--- config.mk ---
export PLATFORM = asap7
export DESIGN_NAME = spi_master_multi
export DESIGN_NICKNAME = d
export VERILOG_FILES = /design/src/rtl/spi_master_multi.sv
export SDC_FILE = /design/constraint.sdc
export NUM_CORES = 1
export LEC_CHECK = 0
export ABC_AREA = 0
export BUFFER_PORTS_ARGS = -buffer_cell BUFx2_ASAP7_75t_R
export CAP_MARGIN = 20
export CORE_ASPECT_RATIO = 1.75
export CORE_MARGIN = 3
export CORE_UTILIZATION = 60
export CORNER = TC
export CTS_BUF_LIST = BUFx4_ASAP7_75t_R
export CTS_CLUSTER_DIAMETER = 50
export DETAILED_ROUTE_END_ITERATION = 8
export PLACE_DENSITY = 0.95
export RECOVER_POWER = 50
export SLEW_MARGIN = 20
export SYNTH_ARGS = -nofsm -noshare
export SYNTH_HDL_FRONTEND = slang
export SYNTH_SLANG_ARGS = --single-unit
--- constraint.sdc ---
# times in ps, capacitances in fF
create_clock -name TransferClk -period 380 [get_ports TransferClk]
set_input_delay 95 -clock TransferClk [delete_from_list [all_inputs] [get_ports TransferClk]]
set_output_delay 95 -clock TransferClk [all_outputs]
set_load 2 [all_outputs]
--- src/rtl/spi_master_multi.sv ---
// spi_master_multi: single-clock SPI master (CPHA=0, selectable CPOL), NUM_CS selects, programmable
// SCK divider and held chip select. Define SPI_MASTER_TIMEOUT_EN to bound the WaitAndRead filler wait.
module spi_master_multi #(
    parameter int NUM_CS    = 4,
    parameter int LEN_W     = 10,
    parameter int DIV_W     = 8,
    parameter int TIMEOUT_W = 12,
    localparam int CS_W     = (NUM_CS > 1) ? $clog2(NUM_CS) : 1
) (
    input  logic              TransferClk,
    input  logic              Reset,
    input  logic              Start,
    input  logic [1:0]        Mode,
    input  logic [LEN_W-1:0]  Len,
    input  logic [DIV_W-1:0]  ClkDiv,
    input  logic              Cpol,
    input  logic [CS_W-1:0]   CsSel,
    input  logic              CsHold,
    input  logic              Abort,
    output logic              Sck,
    output logic              Mosi,
    input  logic              Miso,
    output logic [NUM_CS-1:0] nCs,
    output logic [LEN_W-1:0]  TxRdAddr,
    input  logic [7:0]        TxRdData,
    output logic              RxWrEn,
    output logic [LEN_W-1:0]  RxWrAddr,
    output logic [7:0]        RxWrData,
    output logic              Busy,
    output logic              Done,
    output logic              Aborted
);

    localparam logic [1:0] MODE_WRITE = 2'd0;
    localparam logic [1:0] MODE_READ  = 2'd1;
    localparam logic [1:0] MODE_WAIT  = 2'd3;

    typedef enum logic [1:0] {ST_IDLE, ST_CS_GAP, ST_LOAD, ST_SHIFT} state_t;

    state_t r_state, w_state_next;

    logic [1:0]        r_mode;
    logic [LEN_W-1:0]  r_len;
    logic [DIV_W-1:0]  r_div;
    logic              r_cpol;
    logic [CS_W-1:0]   r_cs_sel;
    logic              r_cs_hold;
    logic [7:0]        r_shreg;
    logic [7:0]        r_rx;
    logic [2:0]        r_bit;
    logic              r_phase;
    logic [DIV_W-1:0]  r_cnt;
    logic [LEN_W-1:0]  r_idx;
    logic              r_found;
    logic [LEN_W-1:0]  r_tx_addr;
    logic [NUM_CS-1:0] r_ncs;
    logic              r_busy;
    logic              r_done;
    logic              r_aborted;
    logic              r_rx_en;
    logic [LEN_W-1:0]  r_rx_addr;
    logic [7:0]        r_rx_data;

    logic              w_start;
    logic              w_cs_switch;
    logic              w_half_end;
    logic              w_sample;
    logic              w_bit_end;
    logic              w_byte_end;
    logic              w_filler;
    logic              w_store;
    logic              w_timeout;
    logic              w_finish;
    logic              w_mosi_en;
    logic [NUM_CS-1:0] w_sel_in_n;
    logic [NUM_CS-1:0] w_sel_held_n;

    // Active-low one-hot decode of the requested and the latched select
    for (genvar gi = 0; gi < NUM_CS; gi++) begin : g_cs
        assign w_sel_in_n[gi]   = (CsSel != CS_W'(gi));
        assign w_sel_held_n[gi] = (r_cs_sel != CS_W'(gi));
    end

    assign w_start     = (r_state == ST_IDLE) && Start;
    assign w_cs_switch = w_start && (r_ncs != '1) && (CsSel != r_cs_sel);
    assign w_half_end  = (r_state == ST_SHIFT) && (r_cnt == r_div);
    assign w_sample    = w_half_end && !r_phase;
    assign w_bit_end   = w_half_end && r_phase;
    assign w_byte_end  = w_bit_end && (r_bit == 3'd7);
    assign w_filler    = (r_mode == MODE_WAIT) && !r_found && (r_rx == 8'hFF);
    assign w_store     = w_byte_end && !w_filler && (r_mode != MODE_WRITE);
    assign w_finish    = w_byte_end && ((!w_filler && (r_idx == r_len)) || Abort || w_timeout);
    assign w_mosi_en   = (r_mode != MODE_READ) && (r_mode != MODE_WAIT);

`ifdef SPI_MASTER_TIMEOUT_EN
    logic [TIMEOUT_W-1:0] r_fill_cnt;
    logic [TIMEOUT_W-1:0] w_fill_inc;

    assign w_fill_inc = r_fill_cnt + 1'b1;
    assign w_timeout  = w_byte_end && w_filler && (w_fill_inc == '1);

    always_ff @(posedge TransferClk) begin
        if (Reset || w_start) begin
            r_fill_cnt <= '0;
        end else if (w_byte_end && w_filler) begin
            r_fill_cnt <= w_fill_inc;
        end
    end
`else
    // No filler counter: the wait is broken only by Abort or Reset.
    assign w_timeout = (TIMEOUT_W < 0);
`endif

    always_ff @(posedge TransferClk) begin
        if (Reset) begin
            r_state <= ST_IDLE;
        end else begin
            r_state <= w_state_next;
        end
    end

    always_comb begin
        w_state_next = r_state;
        case (r_state)
            ST_IDLE:   if (Start) w_state_next = w_cs_switch ? ST_CS_GAP : ST_LOAD;
            ST_CS_GAP: w_state_next = ST_LOAD;
            ST_LOAD:   w_state_next = ST_SHIFT;
            ST_SHIFT:  if (w_finish) w_state_next = ST_IDLE;
            default:   w_state_next = ST_IDLE;
        endcase
    end

    always_ff @(posedge TransferClk) begin
        if (Reset) begin
            r_mode    <= MODE_WRITE;
            r_len     <= '0;
            r_div     <= '0;
            r_cpol    <= 1'b0;
            r_cs_sel  <= '0;
            r_cs_hold <= 1'b0;
            r_shreg   <= '0;
            r_rx      <= '0;
            r_bit     <= '0;
            r_phase   <= 1'b0;
            r_cnt     <= '0;
            r_idx     <= '0;
            r_found   <= 1'b0;
            r_tx_addr <= '0;
            r_ncs     <= '1;
            r_busy    <= 1'b0;
            r_done    <= 1'b0;
            r_aborted <= 1'b0;
            r_rx_en   <= 1'b0;
            r_rx_addr <= '0;
            r_rx_data <= '0;
        end else begin
            r_done  <= 1'b0;
            r_rx_en <= 1'b0;
            case (r_state)
                ST_IDLE: begin
                    if (Start) begin
                        r_mode    <= Mode;
                        r_len     <= Len;
                        r_div     <= ClkDiv;
                        r_cpol    <= Cpol;
                        r_cs_sel  <= CsSel;
                        r_cs_hold <= CsHold;
                        r_idx     <= '0;
                        r_found   <= 1'b0;
                        r_tx_addr <= '0;
                        r_busy    <= 1'b1;
                        r_aborted <= 1'b0;
                        // A held select on another device is dropped for one cycle first
                        r_ncs     <= w_cs_switch ? '1 : w_sel_in_n;
                    end
                end
                ST_CS_GAP: begin
                    r_ncs <= w_sel_held_n;
                end
                ST_LOAD: begin
                    r_shreg <= TxRdData;
                    r_bit   <= '0;
                    r_phase <= 1'b0;
                    r_cnt   <= '0;
                end
                ST_SHIFT: begin
                    if (w_half_end) begin
                        r_cnt   <= '0;
                        r_phase <= ~r_phase;
                    end else begin
                        r_cnt <= r_cnt + 1'b1;
                    end
                    if (w_sample) begin
                        r_rx <= {r_rx[6:0], Miso};
                    end
                    if (w_bit_end && !w_byte_end) begin
                        r_bit   <= r_bit + 1'b1;
                        r_shreg <= {r_shreg[6:0], 1'b0};
                        // Prefetch the next TX byte so it is ready at the byte boundary
                        if (r_bit == 3'd5) begin
                            r_tx_addr <= r_idx + 1'b1;
                        end
                    end
                    if (w_finish) begin
                        r_busy    <= 1'b0;
                        r_done    <= 1'b1;
                        r_aborted <= Abort || w_timeout;
                        r_tx_addr <= '0;
                        if (!r_cs_hold) begin
                            r_ncs <= '1;
                        end
                    end else if (w_byte_end) begin
                        r_shreg <= TxRdData;
                        r_bit   <= '0;
                        if (!w_filler) begin
                            r_idx   <= r_idx + 1'b1;
                            r_found <= 1'b1;
                        end
                    end
                    if (w_store) begin
                        r_rx_en   <= 1'b1;
                        r_rx_addr <= r_idx;
                        r_rx_data <= r_rx;
                    end
                end
                default: ;
            endcase
        end
    end

    assign Sck      = ((r_state == ST_SHIFT) && r_phase) ? ~r_cpol : r_cpol;
    assign Mosi     = ((r_state == ST_SHIFT) && w_mosi_en) ? r_shreg[7] : 1'b1;
    assign nCs      = r_ncs;
    assign TxRdAddr = r_tx_addr;
    assign RxWrEn   = r_rx_en;
    assign RxWrAddr = r_rx_addr;
    assign RxWrData = r_rx_data;
    assign Busy     = r_busy;
    assign Done     = r_done;
    assign Aborted  = r_aborted;

endmodule

==> flow_metrics.env, run 1 <==
export IMPL_layout_nets=671
export IMPL_p_leak_nw=75.24
export IMPL_yosys_warnings=1
export IMPL_rows=53
export IMPL_cts_tree="built"
export IMPL_period_share=0.9648
export IMPL_cap_viol_max_count=0
export IMPL_grt_usage=0.06236
export IMPL_rr_worst_depth=6
export IMPL_peakVddDrop_mv=2.754
export IMPL_core_area_um2=119.8
export IMPL_grt_pass1_wl_um=2484
export IMPL_clock_skew_ps=4.954
export IMPL_synth_nets=611
export IMPL_arrival_ps=272
export IMPL_fp_dieW_um=14.44
export IMPL_via_per_inst=7.028
export IMPL_period_needed_ps=366.6
export IMPL_final_cells=745
export IMPL_start_kind="register"
export IMPL_dp_cells=729
export IMPL_grt_start_max_net_pins=58
export IMPL_ys_ff_latch=101
export IMPL_die_area_um2=300.1
export IMPL_firstDrtPassIters=6
export IMPL_synth_cell_types=36
export IMPL_layout_commonest_cell="DFFHQNx1"
export IMPL_io_buffers=74
export IMPL_yosysSeqAreaShare=0.3935
export IMPL_r2r_setup_slack_ps=16
export IMPL_worstMarginPinSlew_ps=151.3
export IMPL_synth_xor_area_frac=0.07304
export IMPL_drtIter0Drc=204
export IMPL_drv_slew=0
export IMPL_mostFrequentLayoutCells="DFFHQNx1 (101), INVx1 (84), BUFx2 (76)"
export IMPL_rsz0062_at_grt="no"
export IMPL_placed_area_um2=81.28
export IMPL_die_height_um=20.78
export IMPL_wl_per_cell_um=2.102
export IMPL_hp_class="input pin to register"
export IMPL_cts_setup_buffers=0
export IMPL_grt_overflow_total=0
export IMPL_worst_path_max_fanout=28
export IMPL_nFillCells=571
export IMPL_finalSetupTns_ps=0
export IMPL_syn_inst=574
export IMPL_r2r_start="r_state[1]$_SDFFE_PP0P_"
export IMPL_r2r_end="r_div[4]$_SDFFE_PP0P_"
export IMPL_synthToLayoutAreaGrowth_pct=10.50
export IMPL_hold_buffers=0
export IMPL_wl_um=1566
export IMPL_cts_sinks=101
export IMPL_relSlewSlack=0.5272
export IMPL_path_class="register to output port"
export IMPL_powerDensity_nw_per_um2=8409
export IMPL_clk_path_buf_depth=2
export IMPL_htree_num_levels=3
export IMPL_fmax_mhz=2728
export IMPL_cp_required_ps=285
export IMPL_yosys_area_share_simple=0.2104
export IMPL_synth_comb_area_leader="compound AO/OA/AOI/OAI gates"
export IMPL_io_pins=75
export IMPL_cp_endpoint="Sck"
export IMPL_setup_viol=0
export IMPL_drc=0
export IMPL_status="complete, no violations"
export IMPL_min_path_cells=2
export IMPL_hold_ws_ps=56.19
export IMPL_layout_drive_gt1_share=0.3991
export IMPL_synth_fa_ha_area_frac=0
export IMPL_root_buffer="BUFx4"
export IMPL_hpwlAfterDp_um=1245
export IMPL_finalHoldViolCount=0
export IMPL_startpoint="r_state[1]$_SDFFE_PP0P_"
export IMPL_clk_pin_slew_ps=29
export IMPL_fin_area_um2=82.71
export IMPL_cts_made_buffers=9
export IMPL_grt_pass1_vias=5041
export IMPL_via_count=5236
export IMPL_initial_core_util=0.6250
export IMPL_n_antenna_cell=0
export IMPL_synth_compound_area_frac=0.2283
export IMPL_place_gp_congestion=0.5372
export IMPL_worstSetupEndpointType="output port"
export IMPL_ant_nets=0
export IMPL_insertion_delay_ps=68
export IMPL_synth_avg_cell_area_um2=0.1304
export IMPL_synth_area_um2=74.85
what timing repair did:
action                     4_1_cts  5_1_grt
setup endpoints to repair        1        2
resized for setup                1        2
pin swaps                        0        0
gates cloned                     0        0
per-layer routing:
layer	track usage	share of wire	wire length (µm)
M7	0	0	0
M6	0	0	0
M5	0.02145	0.045	70
M4	0.02360	0.092	144
M3	0.1418	0.54	847
M2	0.1131	0.32	503
flip-flops by register name, indices dropped and copies added (netlist names), 3 cells and up:
name	cells
RxWrData	8
r_len	10
RxWrAddr	10
r_cnt	8
r_bit	3
r_idx	10
TxRdAddr	10
r_div	8
nCs	4
r_rx	8
r_shreg	8
where the power goes:
part           leakage, nW  internal, mW  switching (mW)
sequential            22.3         0.345          0.0201
clock                 1.73        0.0546           0.107
combinational         51.2        0.0823          0.0861
total                 75.2         0.482           0.213
worst min path at each step:
| stage | start | end | slack [ps] |
|---|---|---|---|
| after floorplan | Aborted$_SDFFE_PP0P_ | Aborted$_SDFFE_PP0P_ | 62 |
| after global placement | r_bit[2]$_SDFFE_PP0P_ | r_bit[2]$_SDFFE_PP0P_ | 66 |
| after detailed placement | Aborted$_SDFFE_PP0P_ | Aborted$_SDFFE_PP0P_ | 65 |
| after CTS | Cpol | r_cpol$_SDFFE_PP0P_ | 55 |
| after global routing | Len[7] | r_len[7]$_SDFFE_PP0P_ | 52 |
| final | Cpol | r_cpol$_SDFFE_PP0P_ | 56 |
worst max-delay path: stages, from the launching register on:
cell,delay (ps)
DFFHQNx1,60
BUFx4f,41
NOR3x1,34
XNOR2x2,41
BUFx2,22
synthesized netlist by cell type, drive strengths merged:
cell    count  area [µm²]
DFFHQN    101       29.45
INV        85       3.718
NAND2      61       5.395
OA211      59       6.882
BUF        38       3.383
AO21       26       2.377
XNOR2      23       3.689
AND2       22       1.925
AND3       17       1.487
NOR2       17       1.487
AND4       16       1.633
OAI21      14       1.633
OA21       13       1.327
OR3        13       1.152
AO221      11       1.604
XOR2       11       1.779
OR4        10       1.021
AO32        9       1.050
OR2         7      0.6998
OA33        4      0.5832
OR5         4      0.4666
AOI21       3      0.3499
NOR3        3      0.4811
AOI211      2      0.3499
OA31        2      0.4374
AO22        1      0.1458
AO33        1      0.1458
AOI221      1      0.2041
cell type report:
cell class                 instances  area [µm²]  area share
clock buffer                      10       1.021     0.01234
clock inverter                     6      0.4811    0.005817
inverter                          85       3.732     0.04513
multi-input combinational        350       38.35      0.4636
sequential                       101       29.45      0.3561
tap                              106       3.091     0.03737
timing repair buffer              87       6.590     0.07968
per-stage QoR:
step / total power [mW] / utilization / setup slack [ps]
2_1_floorplan: 0.5234 / - / 57.08
3_3_place_gp: 0.5422 / 0.6786 / 40.86
3_5_place_dp: 0.5459 / 0.6786 / 34.26
4_1_cts: 0.6947 / 0.6917 / 4.149
5_1_grt: 0.7125 / 0.6906 / 4.803
6_report: 0.6955 / 0.6906 / 13.39
cells by family after synthesis:
group,Yosys count
flops,101
buf+inv,123
xor+xnor,34
simple gates,170
compound gates,146
Power figures use the tool's default switching activity.
==> run 2: changes to the inputs <==
--- a/config.mk
+++ b/config.mk
@@ -8,14 +8,16 @@
 export ABC_AREA = 0
 export BUFFER_PORTS_ARGS = -buffer_cell BUFx2_ASAP7_75t_R
 export CAP_MARGIN = 20
+export CELL_PAD_IN_SITES_DETAIL_PLACEMENT = 1
+export CELL_PAD_IN_SITES_GLOBAL_PLACEMENT = 2
 export CORE_ASPECT_RATIO = 1.75
 export CORE_MARGIN = 3
-export CORE_UTILIZATION = 60
+export CORE_UTILIZATION = 39
 export CORNER = TC
 export CTS_BUF_LIST = BUFx4_ASAP7_75t_R
 export CTS_CLUSTER_DIAMETER = 50
 export DETAILED_ROUTE_END_ITERATION = 8
-export PLACE_DENSITY = 0.95
+export PLACE_DENSITY = 0.94
 export RECOVER_POWER = 50
 export SLEW_MARGIN = 20
 export SYNTH_ARGS = -nofsm -noshare
==> run 2 against run 1 <==
Compared with the run above:
- sequential share of layout area shrank 0.41 points
- core utilization fell by 24 points
- non-clock buffer count up 2
- total power is 0.20% lower
- critical path type unchanged
- largest power group unchanged
- highest routed layer is now M6
==> flow_metrics.env, run 2 (same netlist as run 1, synthesis figures left out) <==
export IMPL_fp_dieW_um=16.47
export IMPL_grt_pass1_vias=5132
export IMPL_cts_setup_buffers=0
export IMPL_r2r_end="r_idx[5]$_SDFFE_PP0P_"
export IMPL_cap_viol_max_count=0
export IMPL_status="complete, no violations"
export IMPL_worstSetupEndpointType="output port"
export IMPL_p_switching_uw=215.2
export IMPL_cts_tree="built"
export IMPL_finalHoldViolCount=0
export IMPL_initial_core_util=0.4030
export IMPL_peakVddDrop_mv=2.802
export IMPL_fmax_mhz=2723
export IMPL_r2r_setup_slack_ps=23
export IMPL_firstDrtPassIters=4
export IMPL_period_share=0.9663
export IMPL_rr_worst_depth=6
export IMPL_grt_overflow_total=0
export IMPL_cpPeakStageDelay_ps=72
export IMPL_cp_required_ps=285
export IMPL_hp_start="Cpol"
export IMPL_clk_path_buf_depth=2
export IMPL_core_area_um2=185.7
export IMPL_ant_nets=0
export IMPL_die_height_um=24.33
export IMPL_layout_drive_gt1_share=0.4016
export IMPL_drtIter0Drc=148
export IMPL_drc=0
export IMPL_wl_um=1710
export IMPL_hold_end="r_cpol$_SDFFE_PP0P_"
export IMPL_io_pins=75
export IMPL_placed_area_um2=82.22
export IMPL_final_cells=772
export IMPL_path_class="register to output port"
export IMPL_cp_slowest_cell="DFFHQNx1"
export IMPL_netSwitchingFraction=0.3100
export IMPL_wl_m2_um=607
export IMPL_mostFrequentLayoutCells="DFFHQNx1 (101), INVx1 (84), BUFx2 (77)"
export IMPL_layout_commonest_cell="DFFHQNx1"
export IMPL_clkPwrFrac=0.229
export IMPL_hpwlAfterDp_um=1355
export IMPL_place_gp_congestion=0.5376
export IMPL_die_area_um2=400.7
export IMPL_wl_m4_um=157
export IMPL_drv_slew=0
export IMPL_worstPathCellList="BUFx4f -> NOR2x2 -> AND3x1 -> INVx1 -> BUFx2"
export IMPL_hp_class="input pin to register"
export IMPL_period_needed_ps=367.2
export IMPL_dp_cells=757
export IMPL_worstMarginPinSlew_ps=138.4
export IMPL_via_per_inst=6.701
export IMPL_via_count=5173
export IMPL_grt_start_max_net_pins=85
export IMPL_p_comb_frac=0.243
export IMPL_min_path_cells=2
export IMPL_r2r_start="r_rx[1]$_SDFFE_PP0P_"
export IMPL_grt_pass1_wl_um=2611
export IMPL_postCtsResizedCells=1
export IMPL_layout_nets=673
export IMPL_p_leak_nw=75.78
export IMPL_htree_num_levels=3
export IMPL_relSlewSlack=0.5676
export IMPL_hold_buffers=0
export IMPL_setup_viol=0
export IMPL_seqPwrFrac=0.529
export IMPL_arrival_ps=272
export IMPL_io_buffers=74
export IMPL_grt_usage=0.05047
export IMPL_rows=66
export IMPL_rsz0062_at_grt="no"
export IMPL_intPower_uw=478.9
export IMPL_insertion_delay_ps=68
export IMPL_n_antenna_cell=0
export IMPL_wl_per_cell_um=2.215
export IMPL_worst_path_max_fanout=19
export IMPL_root_buffer="BUFx4"
export IMPL_synthToLayoutAreaGrowth_pct=11.78
export IMPL_powerDensity_nw_per_um2=8296
export IMPL_cts_sinks=101
export IMPL_start_kind="register"
export IMPL_cts_made_buffers=9
export IMPL_fin_area_um2=83.67
export IMPL_clk_pin_slew_ps=32
export IMPL_finalSetupTns_ps=0
export IMPL_clock_skew_ps=5.942
export IMPL_dr_wl_m3_um=871
## run 2: cell count changes in the layout (fill, tap and decap cells not counted)
cell,change
BUFx2,+1
BUFx3,-1
BUFx4,-1
BUFx6f,+2
INVx2,-1
INVx3,+1
INVx4,+1
INVx5,-2
INVx6,+1
OR3x1,-1
OR3x2,+1
## run 2: how the worst max path moves through the flow
stage                                  endpoint                     from  depth (start not counted)  slack, ps
after global placement     r_found$_SDFFE_PP0P_     r_rx[3]$_SDFFE_PP0P_                          6         37
final                                      Mosi  r_state[1]$_SDFFE_PP0P_                          5         13
after CTS                                  Mosi  r_state[1]$_SDFFE_PP0P_                          5          2
after global routing                       Mosi  r_state[1]$_SDFFE_PP0P_                          5          1
after floorplan            r_rx[6]$_SDFFE_PP0P_    r_cnt[4]$_SDFFE_PP0P_                          8         57
after detailed placement  r_idx[5]$_SDFFE_PP0P_     r_rx[1]$_SDFFE_PP0P_                          6         30
## run 2: critical path: cells and delay by family (launching register included)
kind / cells / cell delay [ps]
buffers and inverters: 3 / 72
DFF: 1 / 72
and+or+nand+nor: 2 / 58
## run 2: metal layers
metal | GRT usage | part of all wire | vias to the layer above
M1 | - | - | 2088
M2 | 0.09453 | 0.35 | 2834
M3 | 0.1077 | 0.51 | 204
M4 | 0.02162 | 0.092 | 43
M5 | 0.02007 | 0.042 | 4
M6 | 0 | 0.00058 | 0
M7 | 0 | 0 | -
## run 2: power by group through the flow
| stage | clock, mW | combinational, mW | sequential (mW) |
|---|---|---|---|
| final | 0.159 | 0.168 | 0.367 |
| after global routing | 0.169 | 0.177 | 0.368 |
| after CTS | 0.161 | 0.169 | 0.367 |
| after detailed placement | 0 | 0.168 | 0.381 |
| after global placement | 0 | 0.165 | 0.380 |
| after floorplan | 0 | 0.147 | 0.377 |
## run 2: cell type report
| type | instances | area, µm² |
|---|---|---|
| timing repair buffer | 89 | 6.867 |
| inverter | 85 | 3.732 |
| sequential | 101 | 29.45 |
| multi-input combinational | 350 | 38.36 |
| fill | 1198 | 102.0 |
| clock inverter | 6 | 0.4957 |
| tap | 132 | 3.849 |
| clock buffer | 9 | 0.9185 |
## run 2: per-stage QoR
stage / hold WS [ps] / setup slack, ps / util / total power, mW
2_1_floorplan: 62.34 / 57.08 / - / 0.5234
3_3_place_gp: 64.37 / 36.52 / 0.4427 / 0.5451
3_5_place_dp: 66.21 / 30.24 / 0.4427 / 0.5488
4_1_cts: 52.75 / 2.088 / 0.4506 / 0.6969
5_1_grt: 49.87 / 1.328 / 0.4505 / 0.7143
6_report: 55.27 / 12.82 / 0.4505 / 0.6942
